$ cat src/rtl/srl_arbiter_pkg.sv
// srl_arb_pkg -- shared types and constants for the SR-latch arbiter.
//   arb_state_t : FSM state encoding
//   CMD_SET/CLR : per-requester command encoding (1 drives q high, 0 drives q low)
//   N_REQ_DEF / MAX_RETRY_DEF : default parameter values
//   ptr_width() : width of a requester index for a given requester count
package srl_arb_pkg;

    typedef enum logic [1:0] {
        ST_IDLE  = 2'd0,
        ST_ISSUE = 2'd1,
        ST_CHECK = 2'd2,
        ST_RESP  = 2'd3
    } arb_state_t;

    localparam logic CMD_SET = 1'b1;
    localparam logic CMD_CLR = 1'b0;

    localparam int N_REQ_DEF     = 4;
    localparam int MAX_RETRY_DEF = 2;

    function automatic int ptr_width(input int n);
        return (n > 1) ? $clog2(n) : 1;
    endfunction

endpackage

$ cat src/rtl/srl_arbiter_if.sv
// srl_arbiter_if -- requester-side bundle of the SR-latch arbiter.
//   req  : per-requester request level          (requester -> arbiter)
//   cmd  : per-requester command, 1=SET 0=CLR   (requester -> arbiter)
//   lock : per-requester pointer lock, only when SRL_ARB_LOCK_EN is defined
//   gnt  : one-hot grant for the whole operation (arbiter -> requester)
//   done : one-cycle success pulse               (arbiter -> requester)
//   err  : one-cycle failure pulse               (arbiter -> requester)
//   busy : arbiter not idle                      (arbiter -> requester)
// Modports: master = requester side, slave = arbiter side.
interface srl_arbiter_if #(
    parameter int N_REQ = srl_arb_pkg::N_REQ_DEF
);
    logic [N_REQ-1:0] req;
    logic [N_REQ-1:0] cmd;
    logic [N_REQ-1:0] gnt;
    logic [N_REQ-1:0] done;
    logic [N_REQ-1:0] err;
    logic             busy;
`ifdef SRL_ARB_LOCK_EN
    logic [N_REQ-1:0] lock;

    modport master (output req, cmd, lock, input gnt, done, err, busy);
    modport slave  (input req, cmd, lock, output gnt, done, err, busy);
`else
    modport master (output req, cmd, input gnt, done, err, busy);
    modport slave  (input req, cmd, output gnt, done, err, busy);
`endif
endinterface

$ cat src/rtl/srl_arbiter_rr_pick.sv
// srl_rr_pick -- combinational round-robin selector.
//   req      : request vector
//   ptr      : index with highest priority this round
//   grant_oh : one-hot winner (first set bit at or above ptr, cyclic)
//   valid    : at least one request present
module srl_rr_pick
    import srl_arb_pkg::*;
#(
    parameter int N_REQ = N_REQ_DEF,
    localparam int PW   = ptr_width(N_REQ)
) (
    input  logic [N_REQ-1:0] req,
    input  logic [PW-1:0]    ptr,
    output logic [N_REQ-1:0] grant_oh,
    output logic             valid
);

    // One extra bit so ptr + offset can exceed N_REQ before wrapping.
    logic [PW:0] pos;

    always_comb begin
        grant_oh = '0;
        valid    = 1'b0;
        pos      = '0;
        for (int i = 0; i < N_REQ; i++) begin
            pos = {1'b0, ptr} + (PW+1)'(i);
            if (pos >= (PW+1)'(N_REQ)) begin
                pos = pos - (PW+1)'(N_REQ);
            end
            if (!valid && req[pos[PW-1:0]]) begin
                grant_oh[pos[PW-1:0]] = 1'b1;
                valid                 = 1'b1;
            end
        end
    end

endmodule

$ cat src/rtl/srl_arbiter.sv
// srl_arbiter -- round-robin arbiter that sets/clears an external SR latch on
// behalf of N_REQ requesters and verifies the result by reading the latch back.
//   clk, reset : clock, synchronous active-high reset
//   bus        : srl_arbiter_if.slave (req, cmd, [lock], gnt, done, err, busy)
//   srl_s/srl_r: latch drive, only non-zero during ISSUE, never both high
//   srl_q/srl_q_bar : latch readback
// Optional feature: define SRL_ARB_LOCK_EN to add bus.lock; a requester with
// its lock bit high at the end of its operation keeps the round-robin pointer.
// The interface instance must be built with the same N_REQ as this module.
//
// state  | meaning
// IDLE   | no operation; arbitrate among requests
// ISSUE  | drive latch for one cycle (SET: s=0,r=1 / CLR: s=1,r=0)
// CHECK  | compare readback with target; retry or finish
// RESP   | pulse done or err to the winner, advance pointer
module srl_arbiter
    import srl_arb_pkg::*;
#(
    parameter int N_REQ     = N_REQ_DEF,
    parameter int MAX_RETRY = MAX_RETRY_DEF
) (
    input  logic          clk,
    input  logic          reset,
    srl_arbiter_if.slave  bus,
    output logic          srl_s,
    output logic          srl_r,
    input  logic          srl_q,
    input  logic          srl_q_bar
);

    localparam int PW = ptr_width(N_REQ);

    arb_state_t       state;
    logic [PW-1:0]    ptr;
    logic [PW-1:0]    winner;
    logic             tgt;
    logic [2:0]       retry_cnt;
    logic [N_REQ-1:0] gnt_q;
    logic [N_REQ-1:0] done_q;
    logic [N_REQ-1:0] err_q;
    logic             busy_q;

    logic [N_REQ-1:0] pick_oh;
    logic             pick_valid;
    logic [PW-1:0]    pick_idx;
    logic [PW-1:0]    next_ptr;
    logic             pass;

    srl_rr_pick #(.N_REQ(N_REQ)) u_pick (
        .req      (bus.req),
        .ptr      (ptr),
        .grant_oh (pick_oh),
        .valid    (pick_valid)
    );

    always_comb begin
        pick_idx = '0;
        for (int i = 0; i < N_REQ; i++) begin
            if (pick_oh[i]) begin
                pick_idx = PW'(i);
            end
        end
    end

    assign next_ptr = (winner == PW'(N_REQ-1)) ? '0 : winner + 1'b1;

    // A healthy latch shows the target on q and its complement on q_bar.
    assign pass = (srl_q == tgt) && (srl_q_bar == ~srl_q);

    always_ff @(posedge clk) begin
        if (reset) begin
            state     <= ST_IDLE;
            ptr       <= '0;
            winner    <= '0;
            tgt       <= CMD_CLR;
            retry_cnt <= '0;
            gnt_q     <= '0;
            done_q    <= '0;
            err_q     <= '0;
            busy_q    <= 1'b0;
            srl_s     <= 1'b0;
            srl_r     <= 1'b0;
        end else begin
            done_q <= '0;
            err_q  <= '0;
            case (state)
                ST_IDLE: begin
                    if (pick_valid) begin
                        winner <= pick_idx;
                        tgt    <= bus.cmd[pick_idx];
                        gnt_q  <= pick_oh;
                        busy_q <= 1'b1;
                        srl_s  <= (bus.cmd[pick_idx] == CMD_CLR);
                        srl_r  <= (bus.cmd[pick_idx] == CMD_SET);
                        state  <= ST_ISSUE;
                    end
                end
                ST_ISSUE: begin
                    srl_s <= 1'b0;
                    srl_r <= 1'b0;
                    state <= ST_CHECK;
                end
                ST_CHECK: begin
                    if (pass) begin
                        done_q <= gnt_q;
                        state  <= ST_RESP;
                    end else if (retry_cnt < 3'(MAX_RETRY)) begin
                        retry_cnt <= retry_cnt + 1'b1;
                        srl_s     <= (tgt == CMD_CLR);
                        srl_r     <= (tgt == CMD_SET);
                        state     <= ST_ISSUE;
                    end else begin
                        err_q <= gnt_q;
                        state <= ST_RESP;
                    end
                end
                ST_RESP: begin
                    gnt_q     <= '0;
                    busy_q    <= 1'b0;
                    retry_cnt <= '0;
`ifdef SRL_ARB_LOCK_EN
                    ptr <= bus.lock[winner] ? winner : next_ptr;
`else
                    ptr <= next_ptr;
`endif
                    state <= ST_IDLE;
                end
                default: state <= ST_IDLE;
            endcase
        end
    end

    assign bus.gnt  = gnt_q;
    assign bus.done = done_q;
    assign bus.err  = err_q;
    assign bus.busy = busy_q;

endmodule

$ cat src/flat_wrapper.sv
// flat-port wrapper written by rule: the top's interface ports become plain ports
module srl_arbiter_flat import srl_arb_pkg::*;
#(
    parameter int N_REQ     = N_REQ_DEF,
    parameter int MAX_RETRY = MAX_RETRY_DEF
)
  (clk, reset, srl_s, srl_r, srl_q, srl_q_bar, bus_req, bus_cmd, bus_gnt, bus_done, bus_err, bus_busy);
  srl_arbiter_if #(.N_REQ(N_REQ)) bus_i ();
  input  logic clk;
  input  logic reset;
  output logic srl_s;
  output logic srl_r;
  input  logic srl_q;
  input  logic srl_q_bar;
  input wire logic [$bits(bus_i.req)-1:0] bus_req;
  input wire logic [$bits(bus_i.cmd)-1:0] bus_cmd;
  output wire logic [$bits(bus_i.gnt)-1:0] bus_gnt;
  output wire logic [$bits(bus_i.done)-1:0] bus_done;
  output wire logic [$bits(bus_i.err)-1:0] bus_err;
  output wire logic [$bits(bus_i.busy)-1:0] bus_busy;
  assign bus_i.req = bus_req;
  assign bus_i.cmd = bus_cmd;
  assign bus_gnt = bus_i.gnt;
  assign bus_done = bus_i.done;
  assign bus_err = bus_i.err;
  assign bus_busy = bus_i.busy;
  srl_arbiter #(.N_REQ(N_REQ), .MAX_RETRY(MAX_RETRY)) u_core (.clk(clk), .reset(reset), .bus(bus_i), .srl_s(srl_s), .srl_r(srl_r), .srl_q(srl_q), .srl_q_bar(srl_q_bar));
endmodule
$ cat config.mk
export PLATFORM = asap7
export DESIGN_NAME = srl_arbiter_flat
export DESIGN_NICKNAME = d
export VERILOG_FILES = /design/src/rtl/srl_arbiter_pkg.sv /design/src/rtl/srl_arbiter_if.sv /design/src/rtl/srl_arbiter_rr_pick.sv /design/src/rtl/srl_arbiter.sv /design/src/flat_wrapper.sv
export SDC_FILE = /design/constraint.sdc
export NUM_CORES = 1
export LEC_CHECK = 0
export BUFFER_PORTS_ARGS = -buffer_cell BUFx4_ASAP7_75t_R
export CORE_MARGIN = 3
export CORE_UTILIZATION = 50
export CORNER = BC
export DETAILED_ROUTE_END_ITERATION = 8
export PLACE_DENSITY = 0.86
export SYNTH_ARGS = -nofsm -noshare
export SYNTH_HDL_FRONTEND = slang
export SYNTH_HIERARCHICAL = 1
export SYNTH_MINIMUM_KEEP_SIZE = 0
export SYNTH_SLANG_ARGS = --single-unit
$ cat constraint.sdc
# times in ps, capacitances in fF
create_clock -name clk -period 430 [get_ports clk]
set_input_delay 21.5 -clock clk [delete_from_list [all_inputs] [get_ports clk]]
set_output_delay 21.5 -clock clk [all_outputs]
set_load 0.5 [all_outputs]
Yosys cells after proc, flatten, opt, wreduce, memory -nomap -nowiden
Cells that the tools add are included.

Reduce and logical (&&, ||, !) cells: 21. Shifts and indexed selects: 0. Div/mod/pow operators: 0. Add/subtract/negate cells: 9. Multiply operators: 0. Mux-type cells: 53. Magnitude comparators: 14. Bitwise logic cells: 8. Equal/unequal tests: 9.

Operators with widths (number): $mux 1 (21); $mux 2 (10); $mux 4 (5); $lt 2x3->1 const B (5); $or 4x4->4 (3); $bmux 1 s2 (5); $ge 3x3->1 const B (3); $demux 1 s2 (4); $ge 2x1->1 const B (4); $logic_and 1x1->1 (8); $pmux 2 s4 (1); $pmux 4 s2 (1); $sub 2x1->2 const B (4); $add 2x2->3 const B (2); $eq 2x2->1 const B (3); $mux 3 (2); $pmux 1 s3 (2); $pmux 3 s2 (1); $not 1->1 (5); $ne 2x1->1 const B (2); $reduce_and 2->1 (2); $reduce_and 4->1 (1); $reduce_bool 2->1 (2); $reduce_or 4->1 (1); other kinds (14) (17).

Bits in writable memories: 0. Bits in read-only memories: 0. Memories: 0. Bits in latches: 0. Output and inout bits: 15. Logic and storage cells: 125. Register bits after elaboration: 25.

Depth between registers and ports, before layout
Gate-level depths: netlist (run 1).

Depth in word-level cells: 22. Gate-level depth with buffers: 10. Mapped depth without buffers: 9.

Modules after synthesis
Netlist (run 1), hierarchy kept.

Modules (own cells, without submodules): srl_arbiter (times used 1, cells an instance 141, sequential area each 7.290 µm², area an instance 17.642 µm²); srl_rr_pick (times used 1, cells an instance 20, sequential area each 0.000 µm², area an instance 2.158 µm²).

Least setup slack after synthesis (run 1)
No wires, ideal clock.

Path kind: flip-flop to flip-flop. Start point: reg u_core.ptr[1]. End point: reg u_core.srl_s. Cell stages (with the launch flop): 11. Path slack: 226.5 ps. Setup time: 14.4 ps. Clock period less this slack: 203.5 ps. Arrival time: 189.1 ps. Buffers on the path: 1. Path through: DFFHQNx1 > INVx1 > BUFx6f > INVx5 > OA21x2 > OA211x2 > AND2x2 > AO211x2 > AND3x1 > OR3x1 > AOI211x1.

Word-level cells in the longest chain between the ends: 22.

Ends and longest elaborated chain: from (decl) (line srl_arbiter.sv:34) `logic [PW-1:0] ptr;`; from (signal assigned) (line srl_arbiter.sv:124) `ptr <= next_ptr;`; branches (longest 13 deep; another with $add 2x1->3); $mux 4 * (line srl_arbiter_rr_pick.sv:30) `if (!valid && req[pos[PW-1:0]]) begin`; via u_core.pick_oh[1] (line srl_arbiter.sv:43) `logic [N_REQ-1:0] pick_oh;`; $mux 1 * (line srl_arbiter.sv:59) `if (pick_oh[i]) begin`; $mux 2 * (2 in a row) (line srl_arbiter.sv:59); $bmux 1 s2 * (line srl_arbiter.sv:93) `srl_s <= (bus.cmd[pick_idx] == CMD_CLR);`; $mux 1 (implied by the code) * (line srl_arbiter.sv:93); $not 1->1 * (line srl_arbiter.sv:93); $mux 1 * (line srl_arbiter.sv:88) `if (pick_valid) begin`; $pmux 1 s3 * (line srl_arbiter.sv:86) `case (state)`; to (signal assigned) (line srl_arbiter.sv:93); to (signal assigned) (line srl_arbiter.sv:109) `srl_s <= (tgt == CMD_CLR);`; to (decl) (line srl_arbiter.sv:25) `output logic srl_s,`.

Mark *: on every way through the listed nets, which the timed path passes. The select of a mux whose other input is x is not followed. A chain may end at the register's enable or synchronous reset.

Final worst setup path (run 1)
Same ends and word-level chain as after synthesis.

==> results of run 1 <==
[critical path: stages (launching register included)]
cell and delay [ps]:
DFFHQNx1 44, INVx1 31, INVx5 12, OA21x2 18, OA211x2 25, AND2x2 17, AO211x2 17, AND3x1 14
OR3x1 22, AOI211x1 11
[cell families after synthesis]
logic type	after synthesis	share of synthesized area (%)
buffers and inverters	41	11.9
flip-flops	25	36.8
AND/OR/NAND/NOR	46	22.0
XOR/XNOR	1	0.810
AO/OA/AOI/OAI	48	28.5
[through the flow]
stage | util (%) | hold slack (ps) | instances
after CTS | 63.5 | 5.42 | 228
after global routing | 63.5 | 5.10 | 228
final | 63.5 | 6.39 | 228
after floorplan | - | 16.8 | 161
after global placement | 61.6 | 36.7 | 223
after detailed placement | 61.6 | 37.2 | 223
[Yosys cell counts]
| library cell | count |
|---|---|
| AND2x4 | 1 |
| OR4x2 | 1 |
| OA211x2 | 13 |
| AO22x1 | 1 |
| OA31x2 | 1 |
| AND3x1 | 6 |
| AO211x2 | 1 |
| NOR2x1 | 18 |
| OR4x1 | 1 |
| NAND2x1 | 7 |
| INVx5 | 1 |
| AND3x4 | 1 |
| OR3x1 | 2 |
| BUFx3 | 2 |
| OR2x2 | 3 |
| DFFHQNx1 | 25 |
| AND3x2 | 1 |
| BUFx2 | 3 |
| AND2x2 | 2 |
| AND4x1 | 1 |
| INVx2 | 1 |
| AO21x1 | 4 |
| OA21x2 | 17 |
| XOR2x2 | 1 |
| BUFx6f | 3 |
| NAND2x2 | 1 |
| AOI211x1 | 2 |
| INVx1 | 31 |
| AND5x1 | 1 |
| OAI21x1 | 7 |
| OAI22x1 | 2 |
[final cells by class]
cell class / instances / area [sq um]
tap: 44 / 1.28
inverter: 33 / 1.52
fill: 198 / 13.6
sequential: 25 / 7.29
multi-input combinational: 95 / 10.2
clock buffer: 4 / 0.656
timing repair buffer: 27 / 2.73
[placed cells by master, fill, tap and decap left out, drive strengths merged]
cell type and instances:
AND2 3, AND3 8, AND4 1, AND5 1, AO21 4, AO211 1
AO22 1, AOI211 2, BUF 31, DFFHQN 25, INV 33, NAND2 8
NOR2 18, OA21 17, OA211 13, OA31 1, OAI21 7, OAI22 2
OR2 3, OR3 2, OR4 2, XOR2 1
[report_power, final]
part,switching (mW),internal [mW]
sequential,0.00706,0.0943
combinational,0.0193,0.0253
clock,0.0283,0.0406
total,0.0546,0.160
[routing by layer]
layer  GRT usage (%)  up-vias  wire [um]
M1                 -      574          -
M2              6.17      712        144
M3              5.47       68        167
M4              1.69       12         42
M5              1.45        0         16
M6                 0        0          0
M7                 0        -          0
[worst paths after layout]
path                         end  slack, ps                 from  cells after the start
max reg2reg         u_core/srl_s        208        u_core/ptr[1]                      9
max                 u_core/srl_s        208        u_core/ptr[1]                      9
min                 u_core/srl_r          6                reset                      3
min reg2reg  u_core/retry_cnt[2]         44  u_core/retry_cnt[2]                      2
[registers in the layout, summed over array words and instances (netlist names)]
name              cells
u_core/bus.busy       1
u_core/bus.done       4
u_core/bus.err        4
u_core/bus.gnt        4
u_core/ptr            2
u_core/retry_cnt      3
u_core/srl_r          1
u_core/srl_s          1
u_core/state          2
u_core/tgt            1
u_core/winner         2
[what timing repair did]
item / in CTS / in global routing
endpoints found under the hold margin: 2 / 0
hold buffers: 1 / 0
gates resized for setup: 0 / 0
setup buffers: 0 / 0
==> results.toml, run 1 <==
[clocking]
cts.reportedPaths.clkPinSlew_ps = 32
insertion_delay_ps = 38
cts.sinks = 25
cts_htree_levels = 1
cts_tree = "built"
cts-root-buf = "BUFx2"
cts_max_path_buffers = 2
cts-buffers-inserted = 3

[power_and_ir_drop]
ir_drop_mv = 2.30
p_leak_nw = 14.6
powerDensity_mw_per_mm2 = 9090
total_power_uw = 215

[timing]
final.setup.tns_ps = 0
slew_viol_final = 0
max_freq_mhz = 4500
tightest_slew_ps = 97.7
rsz0062_at_grt = "no"
finalHoldViolCount = 0
setup_viol_count_final = 0
skew_ps = 3.05
relSlewSlack_pct = 69.5
layout_setup_ws_ps = 208
post-route-period-util_pct = 51.7
finalCriticalPeriod_ps = 222

[drt]
wl_per_cell_um = 1.62
drt_first_pass_iters = 2
drt_iter0_drc = 29
via_per_inst = 5.99
via_count = 1366
ant_nets = 0
wirelength_um = 370
route.detailed.drc = 0

[worst_setup_path]
cp.required_ps = 459
cp.arrival_ps = 252
cp_max_fo = 6
cp-start-kind = "flip-flop"
path_class = "flip-flop to flip-flop"
endpoint_kind = "flip-flop"

[final_layout]
stdcell_area_sq_um = 23.6
diodes = 0
area_delta_synth_final_pct = 19.4
fin_nets = 197
drive_gt1_share_pct = 41.3

[synthesis]
yosysWarnings = 34
synth_area_leaders = "DFFHQNx1 37%, OA21x2 8.8%, NOR2x1 8.0%"
syn_area_sq_um = 19.8
syn_inst = 161
synth-seq-cells = 25
synth_top_area_share_pct = 36.8
synth.yosys.seq_area_share_pct = 36.8
synth_cell_types = 31
avgSynthCellArea_sq_um = 0.123
syn_nets = 173
synth.largest_area_cell = "DFFHQNx1"

[placed_design]
dp.final_hpwl_um = 309
pre_cts_ws_ps = 211
place.gp.congestion = 0.490
place.port_buffers = 26
place_area_sq_um = 22.9

[global_routing]
grt_max_degree = 17
grt_overflow = 0
first_global_vias = 1258
grt_pass1_wl_um = 591
grt.total_usage_pct = 3.02

[floorplan]
die_area_sq_um = 151
placementRows = 22
die-width_um = 12.3
start_util_pct = 53.2
die_h_um = 12.3
core_area_sq_um = 37.2
boundaryPins = 27

[job]
maxCapViolCount = 0

[run_status]
status = "completed"

[worst_hold_path]
hold_path_class = "input port to flip-flop"
Note: power is estimated with default switching activity, not from simulation.
==> inputs of run 2 (changes only) <==
--- a/config.mk
+++ b/config.mk
@@ -5,12 +5,13 @@
 export SDC_FILE = /design/constraint.sdc
 export NUM_CORES = 1
 export LEC_CHECK = 0
+export ABC_AREA = 1
 export BUFFER_PORTS_ARGS = -buffer_cell BUFx4_ASAP7_75t_R
 export CORE_MARGIN = 3
 export CORE_UTILIZATION = 50
 export CORNER = BC
 export DETAILED_ROUTE_END_ITERATION = 8
-export PLACE_DENSITY = 0.86
+export PLACE_DENSITY = 0.87
 export SYNTH_ARGS = -nofsm -noshare
 export SYNTH_HDL_FRONTEND = slang
 export SYNTH_HIERARCHICAL = 1
==> constraint.sdc (replaced) <==
# times in ps, capacitances in fF
create_clock -name clk -period 180 [get_ports clk]
set_input_delay 9 -clock clk [delete_from_list [all_inputs] [get_ports clk]]
set_output_delay 9 -clock clk [all_outputs]
set_load 0.5 [all_outputs]
==> run 2 against run 1 <==
  * The run now ends with negative setup slack unresolved
  * Area after synthesis rose by 23%
  * Flip-flop and latch count unchanged
  * Core utilization rose by 7.0 points
  * First-iteration DRC count increased by 28%
  * Sequential power grew 150%
  * Final cell count rose by 33%
  * Via count up 23%
  * Largest cell class unchanged
==> results.toml, run 2 <==
[synthesis]
synth-seq-cells = 25
synth.yosys.seq_area_share_pct = 30.0
yosys_most_used_dff = "DFFHQNx1"
synth_area_leaders = "DFFHQNx1 30%, NAND3x1 9.9%, AOI21x1 7.7%"
syn_area_sq_um = 24.3
syn_inst = 197
yosysWarnings = 34
synth.largest_area_cell = "DFFHQNx1"
ys_top_cells_by_count = "35 x INVx1, 25 x DFFHQNx1, 21 x NOR2x1"
syn_nets = 209
synth_cell_types = 27
synthArstFlopShare_pct = 0
synth_top_area_share_pct = 30.0
avgSynthCellArea_sq_um = 0.123
yosysMostFrequentCell = "INVx1"

[drt]
drt_first_pass_iters = 3
wl_per_cell_um = 1.47
wirelength_um = 446
via_per_inst = 5.53
route.detailed.drc = 0
drt_iter0_drc = 37
ant_nets = 0
via_count = 1680

[run_status]
status = "finished with violations"
failed_checks = "negative setup slack"

[power_and_ir_drop]
p_leak_nw = 21.1
seqPwrFrac_pct = 40.2
power_frac_clock_pct = 20.2
ir_drop_mv = 4.53
power.switching_uw = 212
p_int_uw = 403
powerDensity_mw_per_mm2 = 19500
p_sw_share_pct = 34.5
combPwrFrac_pct = 39.6

[timing]
post-route-period-util_pct = 137
layout_setup_ws_ps = -66.7
finalCriticalPeriod_ps = 247
max_freq_mhz = 4050
rsz0062_at_grt = "yes"
tightest_slew_ps = 62.6
relSlewSlack_pct = 80.4
final.setup.tns_ps = -490
slew_viol_final = 0
setup_viol_count_final = 11
skew_ps = 3.46
finalHoldViolCount = 0

[worst_setup_path]
max_stage_delay_ps = 44
crit_chain = "INVx3, BUFx6f, NAND2x2, NAND2x2, NOR2x2, INVx2, NOR2x2, NAND3x1, NAND3x1, INVx1, NOR2x1, INVx1, OAI21x1, NAND2x1, NAND3x1, AOI21x1"
cp_max_fo = 7
endpoint_kind = "flip-flop"
path_class = "flip-flop to flip-flop"
cp-start-kind = "flip-flop"
r2r_setup_slack_ps = -67
crit_top_cell = "NAND3x1"
crit_slowest_cell = "DFFHQNx1"
cp.required_ps = 207
r2r-start = "u_core/ptr[0]"
cp.arrival_ps = 274
r2r-end = "u_core/srl_r"
reg2reg_depth = 16

[worst_hold_path]
hold_path_class = "input port to flip-flop"
whs_path_depth = 3
hold_start = "reset"
hold_path_end = "u_core/retry_cnt[2]"

[floorplan]
die_h_um = 13.0
start_util_pct = 54.3
die-width_um = 13.0
boundaryPins = 27
placementRows = 24
core_area_sq_um = 44.8
die_area_sq_um = 168

[global_routing]
grt.total_usage_pct = 3.35
grt_max_degree = 15
grt_pass1_wl_um = 743
grt_overflow = 0
first_global_vias = 1613

[placed_design]
place.gp.congestion = 0.492
place.port_buffers = 26
place_inst = 295
dp.final_hpwl_um = 387

[job]
maxCapViolCount = 0

[final_layout]
diodes = 0
area_delta_synth_final_pct = 29.9
fill_cells = 240
drive_gt1_share_pct = 43.0
fin_nets = 269
stdcell_count = 304
final_cell_mix = "31 x INVx1, 31 x BUFx3, 26 x BUFx4"

[clocking]
cts_htree_levels = 1
cts.sinks = 25
cts-buffers-inserted = 3
cts-root-buf = "BUFx2"
cts_tree = "built"
cts_max_path_buffers = 2
cts.reportedPaths.clkPinSlew_ps = 31
insertion_delay_ps = 37
-- run 2: cell families after synthesis --
family / count (synthesis) / share of synthesized area, %
buffers and inverters: 45 / 10.2
flip-flops: 25 / 30.0
AO/OA/AOI/OAI: 41 / 19.4
XOR/XNOR: 3 / 2.04
AND/OR/NAND/NOR: 83 / 38.4
-- run 2: stage by stage --
step                total power, mW  cell area, sq um  worst slack [ps]  hold WS [ps]  util, %
floorplan                     0.422              24.3             -68.3          27.0        -
global placement              0.486              30.3             -74.4          32.7     67.7
detailed placement            0.489              30.3             -75.5          32.6     67.7
CTS                           0.616              31.4             -64.6          1.96     70.1
global route                  0.635              31.6             -78.3          1.82     70.5
finish                        0.616              31.6             -66.7          1.68     70.5
-- run 2: power groups by stage --
stage	registers [mW]	clock network [mW]	logic [mW]
after CTS	0.248	0.125	0.243
after floorplan	0.255	0	0.167
after global placement	0.255	0	0.231
after detailed placement	0.256	0	0.234
after global routing	0.249	0.131	0.256
final	0.248	0.125	0.244
-- run 2: final cells by class --
| cell class | count | area [sq um] | area share (%) |
|---|---|---|---|
| Tap cell | 48 | 1.40 | 4.43 |
| Sequential cell | 25 | 7.29 | 23.1 |
| Clock buffer | 4 | 0.452 | 1.43 |
| Timing Repair Buffer | 59 | 5.58 | 17.7 |
| Multi-Input combinational cell | 127 | 14.8 | 47.0 |
| Inverter | 41 | 2.01 | 6.37 |
-- run 2: timing repair --
item | CTS | global route
hold buffers | 1 | 0
setup buffers | 5 | 2
pin swaps | 16 | 8
gates resized for setup | 5 | 6
hold endpoints to repair | 6 | 0
endpoints found under the setup margin | 11 | 11
-- run 2: metal layers --
metal  vias to the layer above  routed length [um]  track usage, %
M1                         736                   -               -
M2                         874                 171            7.17
M3                          58                 218            6.62
M4                          12                  38            1.05
M5                           0                  18            1.38
M6                           0                   0               0
M7                           -                   0               0
-- run 2: critical path, delay by kind of cell, from the launching register on --
family	cells	cell delay (ps)
simple gates	9	105
buf+inv	5	66
flops	1	44
compound gates	2	18
-- run 2: how the worst max path moves through the flow --
stage | startpoint | end | depth (start not counted)
6_report | u_core/ptr[0] | u_core/srl_r | 16
5_1_grt | u_core/ptr[0] | u_core/srl_s | 14
4_1_cts | u_core/ptr[0] | u_core/srl_r | 16
3_5_place_dp | u_core/ptr[1] | u_core/srl_s | 13
3_3_place_gp | u_core/ptr[1] | u_core/srl_r | 14
2_1_floorplan | u_core/ptr[1] | u_core/srl_s | 14
==> inputs of run 3 (changes only) <==
--- a/config.mk
+++ b/config.mk
@@ -12,6 +12,7 @@
 export CORNER = BC
 export DETAILED_ROUTE_END_ITERATION = 8
 export PLACE_DENSITY = 0.87
+export RECOVER_POWER = 100
 export SYNTH_ARGS = -nofsm -noshare
 export SYNTH_HDL_FRONTEND = slang
 export SYNTH_HIERARCHICAL = 1
==> run 3 against run 2 <==
  * The run still ends with negative setup slack unresolved
  * Sequential share of layout area increased by 0.12 points
  * Design area decreased by 0.51%
  * Combinational power about the same
  * Maximum frequency about the same
  * Non-clock buffer count unchanged
  * Clock skew about the same
  * Register-to-register slack about the same
  * Die area unchanged
==> results.toml, run 3 (synthesized netlist as in run 2, its figures left out) <==
[global_routing]
grt.total_usage_pct = 3.35
grt_pass1_wl_um = 743
grt_overflow = 0
use_m4_pct = 1.05
m2_usage_pct = 7.17
grt_util_m3_pct = 6.62
first_global_vias = 1613
grt_busiest_layer = "M2"
grt_max_degree = 15

[drt]
via_count = 1684
wirelength_um = 445
m3_length_um = 217
drt_first_pass_iters = 3
wl_m4_um = 39
via_per_inst = 5.54
route.detailed.drc = 0
wl_per_cell_um = 1.46
wl_m2_um = 171
drt_iter0_drc = 37
ant_nets = 0

[power_and_ir_drop]
power_frac_clock_pct = 20.3
seqPwrFrac_pct = 40.3
p_sw_share_pct = 34.4
powerDensity_mw_per_mm2 = 19500
power.switching_uw = 211
p_leak_nw = 20.8
p_int_uw = 403
combPwrFrac_pct = 39.4
ir_drop_mv = 4.52

[worst_setup_path]
crit_chain = "INVx3, BUFx6f, NAND2x2, NAND2x2, NOR2x2, INVx2, NOR2x2, NAND3x1, NAND3x1, INVx1, NOR2x1, INVx1, OAI21x1, NAND2x1, NAND3x1, AOI21x1"
cp.arrival_ps = 274
max_stage_delay_ps = 44
cp-start-kind = "flip-flop"
startpoint = "u_core/ptr[0]"
cp_max_fo = 7
cp.required_ps = 207
path_class = "flip-flop to flip-flop"
r2r-start = "u_core/ptr[0]"
crit_top_cell = "NAND3x1"
endpoint_kind = "flip-flop"
crit_slowest_cell = "DFFHQNx1"

[placed_design]
dp.final_hpwl_um = 387
pre_cts_ws_ps = -75.5
place_inst = 295
place.gp.congestion = 0.492
place.port_buffers = 26
place_area_sq_um = 30.3

[clocking]
cts.reportedPaths.clkPinSlew_ps = 31
cts-root-buf = "BUFx2"
cts_htree_levels = 1
insertion_delay_ps = 37
cts_tree = "built"
cts-buffers-inserted = 3
cts.sinks = 25
cts_max_path_buffers = 2

[timing]
layout_setup_ws_ps = -66.7
relSlewSlack_pct = 80.3
max_freq_mhz = 4050
finalCriticalPeriod_ps = 247
rsz0062_at_grt = "yes"
skew_ps = 3.51
finalHoldViolCount = 0
setup_viol_count_final = 11
tightest_slew_ps = 63.1
post-route-period-util_pct = 137
slew_viol_final = 0

[floorplan]
start_util_pct = 54.3
die_area_sq_um = 168
die-width_um = 13.0
placementRows = 24
core_area_sq_um = 44.8
boundaryPins = 27
die_h_um = 13.0

[final_layout]
final_cell_mix = "31 x INVx1, 28 x BUFx3, 26 x BUFx4"
final_common_cell = "INVx1"
area_delta_synth_final_pct = 29.2
stdcell_area_sq_um = 31.4
diodes = 0
stdcell_count = 304
drive_gt1_share_pct = 42.2
fin_nets = 269

[run_status]
failed_checks = "negative setup slack"
status = "finished with violations"

[worst_hold_path]
hold_start = "reset"
hold_path_class = "input port to flip-flop"

[job]
maxCapViolCount = 0
## run 3: cell count changes in the layout (fill, tap and decap cells not counted)
cell	change
NAND2x1	+2
BUFx3	-3
NAND2x2	-2
BUFx2	+3
## run 3: power by group through the flow
| stage | logic [mW] | clock network, mW | registers [mW] |
|---|---|---|---|
| floorplan | 0.167 | 0 | 0.255 |
| global placement | 0.231 | 0 | 0.255 |
| detailed placement | 0.234 | 0 | 0.256 |
| CTS | 0.243 | 0.125 | 0.248 |
| global route | 0.253 | 0.131 | 0.249 |
| finish | 0.242 | 0.125 | 0.248 |
## run 3: final cells by class
type                            instances  area (sq um)
Timing Repair Buffer                   59          5.54
Fill cell                             244          13.4
Sequential cell                        25          7.29
Inverter                               41          2.01
Clock buffer                            4         0.452
Multi-Input combinational cell        127          14.7
Tap cell                               48          1.40
## run 3: final timing paths
| path | cells after the start | endpoint | slack, ps |
|---|---|---|---|
| min | 3 | u_core/retry_cnt[2] | 2 |
| min reg2reg | 1 | u_core/bus.done[3] | 38 |
| max reg2reg | 16 | u_core/srl_r | -67 |
| max | 16 | u_core/srl_r | -67 |
## run 3: through the flow
| stage | TNS [ps] | utilization, % | hold slack [ps] | power [mW] |
|---|---|---|---|---|
| CTS | -514 | 70.1 | 1.96 | 0.616 |
| finish | -491 | 70.1 | 1.76 | 0.614 |
| global placement | -557 | 67.7 | 32.7 | 0.486 |
| floorplan | -384 | - | 27.0 | 0.422 |
| global route | -592 | 70.1 | 1.72 | 0.633 |
| detailed placement | -579 | 67.7 | 32.6 | 0.489 |
## run 3: critical path, delay by kind of cell (launching register included)
kind                   cells  cell delay (ps)
buffers and inverters      5               66
and+or+nand+nor            9              105
DFF                        1               44
AOI/OAI and AO/OA          2               18
## run 3: metal layers
layer / vias to the layer above / part of all wire (%)
M2: 871 / 38
M7: - / 0
M3: 63 / 49
M5: 0 / 4.0
M6: 0 / 0
M1: 736 / -
M4: 14 / 8.8
## run 3: timing repair
action	4_1_cts	5_1_grt
hold buffers	1	0
pin swaps	16	8
setup buffers	5	2
resized for setup	5	6
endpoints found under the setup margin	11	11
hold endpoints to repair	6	0
